**src/rtl/scaler_h_mch_if.sv**
```systemverilog
// Pixel stream bundle for the horizontal scaler: input sample/sync, output sample/sync, error flag.
interface scaler_h_mch_if #(
  parameter int CHANNELS    = 1,
  parameter int PIXEL_WIDTH = 8,
  parameter int STEP_WIDTH  = 16
);
  logic [STEP_WIDTH-1:0]           scale_step;
  logic [CHANNELS*PIXEL_WIDTH-1:0] di_i;
  logic                            de_i;
  logic                            hs_i;
  logic                            vs_i;
  logic [CHANNELS*PIXEL_WIDTH-1:0] do_o;
  logic                            de_o;
  logic                            hs_o;
  logic                            vs_o;
  logic                            err_o;

  modport master (
    output scale_step, di_i, de_i, hs_i, vs_i,
    input  do_o, de_o, hs_o, vs_o, err_o
  );

  modport slave (
    input  scale_step, di_i, de_i, hs_i, vs_i,
    output do_o, de_o, hs_o, vs_o, err_o
  );
endinterface

```
**src/rtl/scaler_h_mch.sv**
```systemverilog
// Horizontal multi-channel linear scaler; 3 cycles from pixel acceptance to its first output.
// No backpressure: a one-entry hold absorbs a pixel during emission, further pixels drop and set err_o.
module scaler_h_mch #(
  parameter int CHANNELS    = 1,
  parameter int PIXEL_WIDTH = 8,
  parameter int PIXEL_STEP  = 128,
  parameter int STEP_WIDTH  = 16,
  parameter int MAX_LINE    = 4096
) (
  input  logic           clk,
  input  logic           rst_n,
  scaler_h_mch_if.slave  bus
);
  localparam int W_BITS    = $clog2(PIXEL_STEP);
  localparam int WW        = W_BITS + 1;
  localparam int LINE_BITS = $clog2(MAX_LINE * PIXEL_STEP + 1);
  localparam int POS_W     = ((LINE_BITS > STEP_WIDTH) ? LINE_BITS : STEP_WIDTH) + 1;
  localparam int SW        = PIXEL_WIDTH + WW + 1;
  localparam int DW        = CHANNELS * PIXEL_WIDTH;
  localparam logic [POS_W-1:0] STEP_P  = POS_W'(PIXEL_STEP);
  localparam logic [WW-1:0]    STEP_WT = WW'(PIXEL_STEP);

  typedef enum logic [1:0] {IDLE, SEG, EMIT} state_t;
  state_t state, state_nx;

  logic                  armed;
  logic [STEP_WIDTH-1:0] step_r;
  logic [POS_W-1:0]      pos, seg_end, pos_nx;
  logic [DW-1:0]         cur, prev, hold_dat, ld_dat;
  logic                  hold_vld;
  logic                  in_seg, seg_done;
  logic                  ld, ld_hold, first, hold_set, hold_take, ovf, fire;

  logic                  s1_vld;
  logic [WW-1:0]         s1_w;
  logic [DW-1:0]         s1_a, s1_b, mix, do_r;
  logic                  de_r, err_r;
  logic [2:0]            hs_pipe, vs_pipe;

  // pos is the next output position; seg_end is n*PIXEL_STEP for the current pixel
  assign pos_nx   = pos + POS_W'(step_r);
  assign in_seg   = (pos <= seg_end);
  assign seg_done = !in_seg || (pos_nx > seg_end);
  assign ld_dat   = ld_hold ? hold_dat : bus.di_i;

  always_ff @(posedge clk or negedge rst_n) begin
    if (!rst_n) state <= IDLE;
    else        state <= state_nx;
  end

  // Segment boundaries chain straight into the next pixel so one pixel per cycle is sustained
  always_comb begin
    state_nx  = state;
    ld        = 1'b0;
    ld_hold   = 1'b0;
    first     = 1'b0;
    hold_set  = 1'b0;
    hold_take = 1'b0;
    ovf       = 1'b0;
    fire      = 1'b0;
    if (bus.hs_i) begin
      state_nx = IDLE;
    end else begin
      case (state)
        IDLE: if (bus.de_i && armed) begin
          ld       = 1'b1;
          first    = 1'b1;
          state_nx = EMIT;
        end
        SEG: if (hold_vld) begin
          ld        = 1'b1;
          ld_hold   = 1'b1;
          hold_take = 1'b1;
          hold_set  = bus.de_i;
          state_nx  = EMIT;
        end else if (bus.de_i) begin
          ld       = 1'b1;
          state_nx = EMIT;
        end
        EMIT: begin
          fire = in_seg;
          if (seg_done) begin
            if (hold_vld) begin
              ld        = 1'b1;
              ld_hold   = 1'b1;
              hold_take = 1'b1;
              hold_set  = bus.de_i;
            end else if (bus.de_i) begin
              ld = 1'b1;
            end else begin
              state_nx = SEG;
            end
          end else if (bus.de_i) begin
            if (hold_vld) ovf      = 1'b1;
            else          hold_set = 1'b1;
          end
        end
        default: ;
      endcase
    end
  end

  always_ff @(posedge clk or negedge rst_n) begin
    if (!rst_n) begin
      armed    <= 1'b0;
      step_r   <= '0;
      pos      <= '0;
      seg_end  <= '0;
      cur      <= '0;
      prev     <= '0;
      hold_dat <= '0;
      hold_vld <= 1'b0;
    end else if (bus.hs_i) begin
      armed    <= 1'b1;
      step_r   <= (bus.scale_step == '0) ? STEP_WIDTH'(1) : bus.scale_step;
      pos      <= '0;
      seg_end  <= '0;
      hold_vld <= 1'b0;
    end else begin
      if (fire) pos <= pos_nx;
      if (ld) begin
        cur     <= ld_dat;
        prev    <= first ? ld_dat : cur;
        seg_end <= first ? '0 : seg_end + STEP_P;
      end
      if (hold_set) begin
        hold_dat <= bus.di_i;
        hold_vld <= 1'b1;
      end else if (hold_take) begin
        hold_vld <= 1'b0;
      end
    end
  end

  function automatic logic [PIXEL_WIDTH-1:0] blend(input logic [PIXEL_WIDTH-1:0] a,
                                                   input logic [PIXEL_WIDTH-1:0] b,
                                                   input logic [WW-1:0]          w);
    logic [SW-1:0] acc;
    acc = SW'(a) * SW'(STEP_WT - w) + SW'(b) * SW'(w) + SW'(PIXEL_STEP / 2);
    return PIXEL_WIDTH'(acc >> W_BITS);
  endfunction

  always_comb begin
    mix = '0;
    for (int k = 0; k < CHANNELS; k++) begin
      mix[k*PIXEL_WIDTH +: PIXEL_WIDTH] = blend(s1_a[k*PIXEL_WIDTH +: PIXEL_WIDTH],
                                                s1_b[k*PIXEL_WIDTH +: PIXEL_WIDTH], s1_w);
    end
  end

  always_ff @(posedge clk or negedge rst_n) begin
    if (!rst_n) begin
      s1_vld  <= 1'b0;
      s1_w    <= '0;
      s1_a    <= '0;
      s1_b    <= '0;
      de_r    <= 1'b0;
      do_r    <= '0;
      err_r   <= 1'b0;
      hs_pipe <= '0;
      vs_pipe <= '0;
    end else begin
      s1_vld <= fire;
      if (fire) begin
        // pixel 0 has seg_end 0 and pos 0, giving a full weight on itself
        s1_w <= WW'(pos + STEP_P - seg_end);
        s1_a <= prev;
        s1_b <= cur;
      end
      de_r <= s1_vld;
      if (s1_vld) do_r <= mix;
      hs_pipe <= {hs_pipe[1:0], bus.hs_i};
      vs_pipe <= {vs_pipe[1:0], bus.vs_i};
      err_r   <= ovf | (err_r & ~bus.vs_i);
    end
  end

  assign bus.do_o  = do_r;
  assign bus.de_o  = de_r;
  assign bus.hs_o  = hs_pipe[2];
  assign bus.vs_o  = vs_pipe[2];
  assign bus.err_o = err_r;
endmodule

```
**src/flat_wrapper.sv**
```systemverilog
// flat-port wrapper written by rule: the top's interface ports become plain ports
module scaler_h_mch_flat 
#(
  parameter int CHANNELS    = 1,
  parameter int PIXEL_WIDTH = 8,
  parameter int PIXEL_STEP  = 128,
  parameter int STEP_WIDTH  = 16,
  parameter int MAX_LINE    = 4096
)
  (clk, rst_n, bus_scale_step, bus_di_i, bus_de_i, bus_hs_i, bus_vs_i, bus_do_o, bus_de_o, bus_hs_o, bus_vs_o, bus_err_o);
  scaler_h_mch_if #(.CHANNELS(CHANNELS), .PIXEL_WIDTH(PIXEL_WIDTH), .STEP_WIDTH(STEP_WIDTH)) bus_i ();
  input  logic clk;
  input  logic rst_n;
  input wire logic [$bits(bus_i.scale_step)-1:0] bus_scale_step;
  input wire logic [$bits(bus_i.di_i)-1:0] bus_di_i;
  input wire logic [$bits(bus_i.de_i)-1:0] bus_de_i;
  input wire logic [$bits(bus_i.hs_i)-1:0] bus_hs_i;
  input wire logic [$bits(bus_i.vs_i)-1:0] bus_vs_i;
  output wire logic [$bits(bus_i.do_o)-1:0] bus_do_o;
  output wire logic [$bits(bus_i.de_o)-1:0] bus_de_o;
  output wire logic [$bits(bus_i.hs_o)-1:0] bus_hs_o;
  output wire logic [$bits(bus_i.vs_o)-1:0] bus_vs_o;
  output wire logic [$bits(bus_i.err_o)-1:0] bus_err_o;
  assign bus_i.scale_step = bus_scale_step;
  assign bus_i.di_i = bus_di_i;
  assign bus_i.de_i = bus_de_i;
  assign bus_i.hs_i = bus_hs_i;
  assign bus_i.vs_i = bus_vs_i;
  assign bus_do_o = bus_i.do_o;
  assign bus_de_o = bus_i.de_o;
  assign bus_hs_o = bus_i.hs_o;
  assign bus_vs_o = bus_i.vs_o;
  assign bus_err_o = bus_i.err_o;
  scaler_h_mch #(.CHANNELS(CHANNELS), .PIXEL_WIDTH(PIXEL_WIDTH), .PIXEL_STEP(PIXEL_STEP), .STEP_WIDTH(STEP_WIDTH), .MAX_LINE(MAX_LINE)) u_core (.clk(clk), .rst_n(rst_n), .bus(bus_i));
endmodule
```
**config.mk**
```make
export PLATFORM = asap7
export DESIGN_NAME = scaler_h_mch_flat
export DESIGN_NICKNAME = d
export VERILOG_FILES = /design/src/rtl/scaler_h_mch_if.sv /design/src/rtl/scaler_h_mch.sv /design/src/flat_wrapper.sv
export SDC_FILE = /design/constraint.sdc
export NUM_CORES = 1
export LEC_CHECK = 0
export ABC_AREA = 1
export CORE_MARGIN = 1.5
export CORE_UTILIZATION = 61
export CORNER = TC
export DETAILED_ROUTE_END_ITERATION = 12
export DONT_BUFFER_PORTS = 1
export PLACE_DENSITY = 0.79
export SKIP_CTS_REPAIR_TIMING = 1
export SLEW_MARGIN = 20
export SYNTH_ARGS = -nofsm -noshare
export SYNTH_HDL_FRONTEND = slang
export SYNTH_SLANG_ARGS = --single-unit
```
**constraint.sdc**
```tcl
# times in ps, capacitances in fF
create_clock -name clk -period 1371 [get_ports clk]
set_input_delay 411.3 -clock clk [delete_from_list [all_inputs] [get_ports clk]]
set_output_delay 411.3 -clock clk [all_outputs]
set_load 2 [all_outputs]
```
==> summary.txt, run 1 <==
Outcome
  – Outcome: finished clean

GRT
  – Total GRT Usage: 0.102
  – Vias in the first global route: 12400
  – First-pass GRT wire length: ~6.0 mm
  – Grt ovf: 0
  – Largest net degree at the start of global routing: 121

Drt
  – Post-DRT Antenna Nets: 0
  – Drt drc: 0
  – Drt first-iter violations: between 300 and 400
  – Wire length per cell: a little under 2 µm
  – Detailed-route via count: roughly 13000
  – Vias/cell: around 7
  – Total Wirelength: about 3.6 mm
  – DR pass1 iterations: 4

Worst setup path
  – Worst EP arrival: 1151 ps
  – Slowest cell on crit path: DFFASRHQNx1
  – Max FO, Critical Path: 19
  – Cell mode on critical path: INVx1
  – Max stage delay on crit path: 135 ps
  – FF-to-FF setup slack: about 290 ps
  – R2R Path End: u_core.bus.do_o[7]
  – Worst reg-to-reg path cell count: 30
  – Crit path required time: ~1400 ps
  – Worst setup path category: register to register
  – CP endpoint kind: register
  – CP startpoint kind: register
  – RR Startpoint: u_core.s1_w[0]

Hold path
  – WHS Path Cells: 1
  – Hold Crit Class: register to register
  – Worst hold endpoint: u_core.hs_pipe[2]
  – Hold Crit Start: u_core.hs_pipe[1]

Finish
  – Antenna fix cells: 0
  – Share of layout cells above drive strength 1: 0.188
  – Multi-input logic area: roughly 130 µm²
  – Area Overhead vs Synth: 4.43%
  – FF/Latch Area: around 45 µm²
  – Nets: between 1500 and 2000
  – Fillers: approximately 1700

Synthesis
  – Async set-reset flop share out of synthesis: 1.00
  – Area contributors post-synth: DFFASRHQNx1 (23%), XOR2x2 (9.8%), NOR2x1 (9.8%)
  – Library cells used by synthesis: 41
  – Yosys warning total: 1
  – Yosys reg bits: 120
  – Main synth FF type: DFFASRHQNx1
  – Cells after Synth: 1643
  – Yosys top cell area share: 0.228
  – Synthesized area per cell: 0.121 µm²
  – Area leader, netlist: DFFASRHQNx1
  – Seq/Total Area, Yosys: 0.228
  – Synthesized cell area: between 150 and 200 µm²

Floorplan
  – Core outline area: between 300 and 400 µm²
  – Die X: 21.1 µm
  – Row count: 66
  – Initial Util: 0.620
  – Number of primary I/O pins: 41
  – Die area: about 440 µm²
  – Die Y: 21.1 µm

STA
  – Worst Tran Pin Value: about 260 ps
  – Final worst-path cycle share: 0.791
  – Setup violations, final: 0
  – Endpoints failing hold: 0
  – Worst Skew: approximately 6.4 ps
  – Final Critical Period: ~1100 ps
  – Max Clock Freq: a little over 900 MHz
  – Slew margin rel.: 0.174
  – Fin Setup TNS: 0 ps
  – PnR worst setup slack: ~290 ps
  – RSZ-0062 raised after global routing: no
  – Slew Limit Fails: 0

Clock tree
  – Longest Clk Path Bufs: 2
  – CTS H-tree depth: 4
  – CTS tree: built
  – CTS sink count: 120
  – Clock transition at path regs: roughly 17 ps
  – Clk Latency, worst-skew pair: 87 ps
  – Num CTS Buffers: 17
  – Root Driver: BUFx4

Placement
  – Pre-CTS setup slack: 292 ps
  – IO buf count: 0
  – RePlAce Congestion: slightly above 0.6
  – HPWL after DPL: ~3 mm

Flow run
  – Max-cap viol count: 0
registers in the layout, summed over array words and instances (netlist names):
register          cells
u_core.pos           21
u_core.armed          1
u_core.hold_dat       8
u_core.s1_w           8
u_core.bus.err_o      1
u_core.bus.do_o       8
u_core.hold_vld       1
u_core.state          2
u_core.bus.de_o       1
u_core.vs_pipe        3
u_core.step_r        16
u_core.s1_vld         1
u_core.s1_b           8
u_core.cur            8
u_core.hs_pipe        3
u_core.prev           8
u_core.s1_a           8
u_core.seg_end       14
worst max-delay path by stage:
stage,slack (ps),to,depth (start not counted),from
after floorplan,418,u_core.bus.do_o[7],31,u_core.s1_w[0]
after global placement,311,u_core.bus.do_o[7],29,u_core.s1_w[0]
after detailed placement,292,u_core.bus.do_o[7],30,u_core.s1_w[0]
after CTS,290,u_core.bus.do_o[7],30,u_core.s1_w[0]
after global routing,233,u_core.bus.do_o[7],30,u_core.s1_w[0]
final,286,u_core.bus.do_o[7],30,u_core.s1_w[0]
per-layer routing:
layer | part of all wire | global-route usage | vias to the layer above | routed length (µm)
M7 | 0 | 0 | - | 0
M6 | 0 | 0 | 0 | 0
M5 | 0.017 | 0.0149 | 0 | 63
M4 | 0.12 | 0.0235 | 61 | 419
M3 | 0.50 | 0.209 | 834 | 1840
M2 | 0.36 | 0.251 | 7519 | 1320
M1 | - | - | 4951 | -
cell usage in the layout (no fill, tap or decap), drive strengths merged, types with 4 or more instances in the layout:
cell,count
INV,329
AOI22,4
OAI21,114
AO32,35
AND2,79
BUF,20
AOI21,84
TIEHI,120
XOR2,123
AO21,76
OR3,19
OR5,5
NAND2,131
NOR2,236
DFFASRHQN,120
AND4,6
OR2,5
AND3,34
OR4,4
OA21,13
NAND3,24
XNOR2,29
NOR3,10
FA,88
MAJ,6
synth_stat cells, types with 29 or more instances:
cell type / instances
INVx1: 312
XOR2x2: 122
AND3x1: 34
DFFASRHQNx1: 120
AO32x1: 35
BUFx2: 49
XNOR2x2: 29
FAx1: 88
AND2x2: 78
AOI21x1: 84
OAI21x1: 114
NOR2x1: 223
AO21x1: 76
NAND2x1: 116
per-stage QoR:
stage,instances,hold WS (ps),utilization,area [µm²]
floorplan,1762,46.6,-,204
global placement,1828,47.8,0.629,202
detailed placement,1828,47.4,0.629,202
CTS,1860,47.5,0.647,208
global route,1860,47.5,0.647,208
finish,1860,47.4,0.647,208
critical path, delay by kind of cell, from the launching register on:
kind                     cells  cell delay (ps)
AND/OR/NAND/NOR             12              382
adder cells (fa/ha/maj)      5              232
flip-flops                   1              135
AO/OA/AOI/OAI                4              111
buffers and inverters        6              106
XOR/XNOR                     3               92
cell families after synthesis:
kind of cell / Yosys count / synth area share
AO/OA/AOI/OAI: 337 / 0.188
adder cells (fa/ha/maj): 94 / 0.0942
flip-flops: 120 / 0.228
other: 1 / 0.000220
AND/OR/NAND/NOR: 553 / 0.266
buffers and inverters: 386 / 0.101
XOR/XNOR: 152 / 0.123
area by class of cell:
class	instances	area share
tie	120	0.0252
timing repair buffer	3	0.00126
inverter	317	0.0670
clock buffer	17	0.0162
sequential	120	0.219
multi-input combinational	1136	0.642
clock inverter	15	0.0109
tap	132	0.0185
Power of run 1 is left out: the tool's default activity adds up to more than one toggle a clock period on the data nets, which glitch-free logic cannot reach.
==> inputs of run 2 (changes only) <==
==> constraint.sdc (replaced) <==
# times in ps, capacitances in fF
create_clock -name clk -period 1075 [get_ports clk]
set_input_delay 322.5 -clock clk [delete_from_list [all_inputs] [get_ports clk]]
set_output_delay 322.5 -clock clk [all_outputs]
set_load 2 [all_outputs]
==> run 2 against run 1 <==
  * Die area is the same
  * Via count about the same
  * Count of clock-buffer cells in the layout increased by 2
  * Critical path depth fell by 2
  * Worst hold slack worse by 0.38 ps
  * Cell area rose by 0.39%
  * Core utilization up 0.25 points
  * Final cell count grew 0.38%
  * Clock skew grew 0.30 ps
  * Sequential share of layout area is 0.084 points lower
  * Largest cell class unchanged
==> summary.txt, run 2 (same netlist as run 1, synthesis figures left out) <==
STA
  – Worst Skew: approximately 6.7 ps
  – Slew margin rel.: 0.279
  – Worst Tran Pin Value: 231 ps
  – Setup violations, final: 0
  – Slew Limit Fails: 0
  – PnR worst setup slack: approximately 100 ps
  – Max Clock Freq: slightly above 1000 MHz
  – RSZ-0062 raised after global routing: no
  – Fin Setup TNS: 0 ps
  – Final worst-path cycle share: 0.905
  – Final Critical Period: 972 ps
  – Endpoints failing hold: 0

Drt
  – DR pass1 iterations: 4
  – Post-DRT Antenna Nets: 0
  – Detailed-route via count: between 10000 and 15000
  – Wl on M2: 1.31 mm
  – Drt first-iter violations: between 300 and 400
  – Vias/cell: just over 7
  – Total Wirelength: 3.66 mm
  – Drt drc: 0
  – Wire length per cell: 1.96 µm
  – M3 routed WL: 1.83 mm
  – M4 wire len: between 400 and 500 µm

Finish
  – Fillers: 1615
  – Max FFs per register: 21
  – Largest Register: u_core.pos
  – Most common cell after layout, fill and taps aside: INVx1
  – Area Overhead vs Synth: 4.83%
  – Nets: between 1500 and 2000
  – Finished Cell Area: about 210 µm²
  – Most frequent cells in the layout: INVx1 (312), NOR2x1 (223), XOR2x2 (122)
  – Final Non-Filler Cells: between 1500 and 2000
  – Antenna fix cells: 0
  – Registers with the most flip-flops: u_core.pos x21, u_core.step_r x16, u_core.seg_end x14
  – Share of layout cells above drive strength 1: 0.191

Clock tree
  – CTS tree: built
  – Num CTS Buffers: 17
  – Root Driver: BUFx4
  – CTS H-tree depth: 4
  – Longest Clk Path Bufs: 2
  – CTS sink count: 120
  – Clock transition at path regs: approximately 17 ps
  – Clk Latency, worst-skew pair: 87 ps

Worst setup path
  – Worst setup path category: register to register
  – Worst reg-to-reg path cell count: 28
  – Max stage delay on crit path: around 98 ps
  – Max FO, Critical Path: 9
  – Cell mode on critical path: INVx1
  – Worst EP arrival: approximately 1000 ps
  – Slowest cell on crit path: DFFASRHQNx1
  – Crit path required time: 1140 ps
  – CP endpoint kind: register
  – CP startpoint kind: register

Hold path
  – Hold Crit Class: register to register
  – WHS Path Cells: 1

GRT
  – Total GRT Usage: 0.103
  – Largest net degree at the start of global routing: 121
  – First-pass GRT wire length: around 6.0 mm
  – Grt ovf: 0
  – Vias in the first global route: around 12000

Placement
  – IO buf count: 0
  – RePlAce Congestion: between 0.6 and 0.7
  – Dpl cell area: 203 µm²
  – Pre-CTS setup slack: 109 ps
  – HPWL after DPL: between 2 and 3 mm
  – Post-Place Cells: approximately 1800

Floorplan
  – Initial Util: 0.620
  – Row count: between 60 and 70
  – Number of primary I/O pins: 41
  – Die area: between 400 and 500 µm²
  – Die X: roughly 21 µm
  – Core outline area: approximately 320 µm²
  – Die Y: 21.1 µm

Flow run
  – Max-cap viol count: 0

Outcome
  – Outcome: finished clean
## run 2: changes by cell type in the layout (fill, tap and decap cells not counted)
cell	before	now
BUFx3	3	10
INVx4	2	1
BUFx2	0	1
CKINVDCx5p33	2	3
INVx6	3	4
INVx8	3	0
BUFx10	16	17
## run 2: worst max-delay path: cells and delay by family (launching register included)
kind	cells	cell delay (ps)
compound gates	4	113
buf+inv	7	148
fa+ha+maj	6	275
xor+xnor	2	64
simple gates	9	250
flops	1	98
## run 2: metrics by stage
stage                     hold WS, ps  utilization
after CTS                        47.9        0.649
final                            47.0        0.649
after detailed placement         47.8        0.631
after global routing             48.9        0.649
after floorplan                  46.6            -
after global placement           48.0        0.631
## run 2: area by class of cell
cell class	instances	area [µm²]	share of cell area
flip-flops and latches	120	45.5	0.218
tie cells	120	5.25	0.0251
repair buffers	10	0.875	0.00419
well taps	132	3.85	0.0184
clock buffers	19	3.65	0.0175
multi-input cells	1136	134	0.640
inverters	317	13.9	0.0668
clock inverters	13	2.19	0.0105
## run 2: per-layer routing
metal / vias up / part of all wire / GRT usage
M4: 88 / 0.12 / 0.0261
M1: 4965 / - / -
M6: 0 / 0 / 0
M5: 0 / 0.023 / 0.0186
M2: 7447 / 0.36 / 0.247
M7: - / 0 / 0
M3: 873 / 0.50 / 0.211
## run 2: path summary, 6_finish.rpt
| check | end | startpoint | slack, ps |
|---|---|---|---|
| setup / recovery | u_core.bus.do_o[7] | u_core.s1_w[4] | 103 |
| hold / removal | u_core.hs_pipe[1] | u_core.hs_pipe[0] | 47 |
| setup reg to reg | u_core.bus.do_o[7] | u_core.s1_w[4] | 103 |
| hold reg to reg | u_core.hs_pipe[1] | u_core.hs_pipe[0] | 47 |
| max in group asynchronous | u_core.hold_dat[2] | rst_n | 785 |
| min in group asynchronous | u_core.step_r[1] | rst_n | 215 |
Power of run 2 is left out for the same reason.
==> inputs of run 3 (changes only) <==
--- a/config.mk
+++ b/config.mk
@@ -6,11 +6,12 @@
 export NUM_CORES = 1
 export LEC_CHECK = 0
 export ABC_AREA = 1
-export CORE_MARGIN = 1.5
+export CORE_MARGIN = 1
 export CORE_UTILIZATION = 61
 export CORNER = TC
 export DETAILED_ROUTE_END_ITERATION = 12
 export DONT_BUFFER_PORTS = 1
+export GPL_TIMING_DRIVEN = 0
 export PLACE_DENSITY = 0.79
 export SKIP_CTS_REPAIR_TIMING = 1
 export SLEW_MARGIN = 20
==> constraint.sdc (replaced) <==
# times in ps, capacitances in fF
create_clock -name clk -period 1030 [get_ports clk]
set_input_delay 309 -clock clk [delete_from_list [all_inputs] [get_ports clk]]
set_output_delay 309 -clock clk [all_outputs]
set_load 2 [all_outputs]
==> run 3 against run 2 <==
  * Critical path depth rose by 3
  * Critical path type unchanged
  * Worst hold slack improved by 0.63 ps
  * Global-route usage increased by 1.2 points
  * Critical endpoint unchanged
==> summary.txt, run 3 (same netlist as run 1, synthesis figures left out) <==
Worst setup path
  – Worst EP arrival: around 1100 ps
  – Bufs and invs on worst path: 8
  – Crit path required time: 1096 ps
  – Worst setup path category: register to register
  – Max stage delay on crit path: ~62 ps
  – CP endpoint kind: register
  – Slowest cell on crit path: FAx1
  – CP top delay family: adder cells
  – Max FO, Critical Path: 10
  – CP startpoint kind: register

Clock tree
  – Root Driver: BUFx4
  – CTS H-tree depth: 4
  – CTS sink count: 120
  – CTS tree: built
  – Clk Latency, worst-skew pair: a little over 90 ps
  – Longest Clk Path Bufs: 2
  – Clock transition at path regs: approximately 16 ps
  – Num CTS Buffers: 17

Floorplan
  – Number of primary I/O pins: 41
  – Die area: around 400 µm²
  – Die Y: 20.1 µm
  – Initial Util: 0.620
  – Row count: between 60 and 70
  – Core outline area: 321 µm²
  – Die X: about 20 µm

Drt
  – Drt first-iter violations: 300
  – Total Wirelength: roughly 3.7 mm
  – DR pass1 iterations: 4
  – Post-DRT Antenna Nets: 0
  – Detailed-route via count: between 10000 and 15000
  – Drt drc: 0
  – Vias/cell: around 7
  – Wire length per cell: 1.92 µm

Finish
  – Multi-input logic area: 134 µm²
  – Most frequent cells in the layout: INVx1 (312), NOR2x1 (223), XOR2x2 (122)
  – Share of layout cells above drive strength 1: 0.222
  – Fillers: roughly 1700
  – FF/Latch Area: ~45 µm²
  – Registers with the most flip-flops: u_core.pos x21, u_core.step_r x16, u_core.seg_end x14
  – Most common cell after layout, fill and taps aside: INVx1
  – Antenna fix cells: 0
  – Nets: 1904
  – Area Overhead vs Synth: 7.59%
  – Largest Register: u_core.pos
  – Max FFs per register: 21

Placement
  – Pre-CTS setup slack: -1.96 ps
  – IO buf count: 0
  – RePlAce Congestion: around 0.6
  – HPWL after DPL: between 3 and 4 mm

Flow run
  – Max-cap viol count: 0

Outcome
  – Outcome: finished clean

GRT
  – First-pass GRT wire length: around 6.1 mm
  – Largest net degree at the start of global routing: 121
  – Vias in the first global route: roughly 13000
  – Total GRT Usage: 0.115
  – Grt ovf: 0

STA
  – Endpoints failing hold: 0
  – Final worst-path cycle share: 0.956
  – Worst Skew: 9.34 ps
  – Final Critical Period: 985 ps
  – Setup violations, final: 0
  – Slew margin rel.: 0.456
  – RSZ-0062 raised after global routing: no
  – Max Clock Freq: 1020 MHz
  – Worst Tran Pin Value: 174 ps
  – PnR worst setup slack: between 40 and 50 ps
  – Slew Limit Fails: 0

Hold path
  – Hold Crit Class: register to register
[run 3: layout make-up]
class	count	area share
tie	120	0.0245
inverter	317	0.0651
buffer	69	0.0287
multi-input combinational	1136	0.625
timing repair buffer	6	0.00245
sequential	120	0.212
clock buffer	24	0.0209
clock inverter	8	0.00333
tap	132	0.0180
[run 3: per-layer routing]
layer  track usage  vias to the layer above  share of wire  wire length, µm
M1               -                     5093              -                -
M2           0.265                     7559           0.35             1310
M3           0.241                      810           0.51             1910
M4          0.0287                       66           0.11              407
M5          0.0256                        2          0.022               82
M6               0                        0              0                0
M7               0                        -              0                0
[run 3: final timing paths]
path | start | endpoint | slack, ps | cells past startpoint
max | u_core.s1_w[0] | u_core.bus.do_o[7] | 45 | 31
min | u_core.hs_pipe[1] | u_core.hs_pipe[2] | 48 | 1
max reg2reg | u_core.s1_w[0] | u_core.bus.do_o[7] | 45 | 31
min reg2reg | u_core.hs_pipe[1] | u_core.hs_pipe[2] | 48 | 1
max in group asynchronous | rst_n | u_core.s1_w[3] | 772 | 0
min in group asynchronous | rst_n | u_core.hold_dat[4] | 204 | 0
[run 3: metrics by stage]
step / util / cell area, µm² / hold slack [ps] / TNS (ps) / std cells
floorplan: - / 204 / 46.6 / 0 / 1762
global placement: 0.648 / 208 / 47.5 / 0 / 1894
detailed placement: 0.648 / 208 / 47.7 / -1.96 / 1894
CTS: 0.664 / 213 / 47.6 / -6.06 / 1926
global route: 0.667 / 214 / 47.4 / 0 / 1932
finish: 0.667 / 214 / 47.6 / 0 / 1932
Power of run 3 is left out for the same reason.
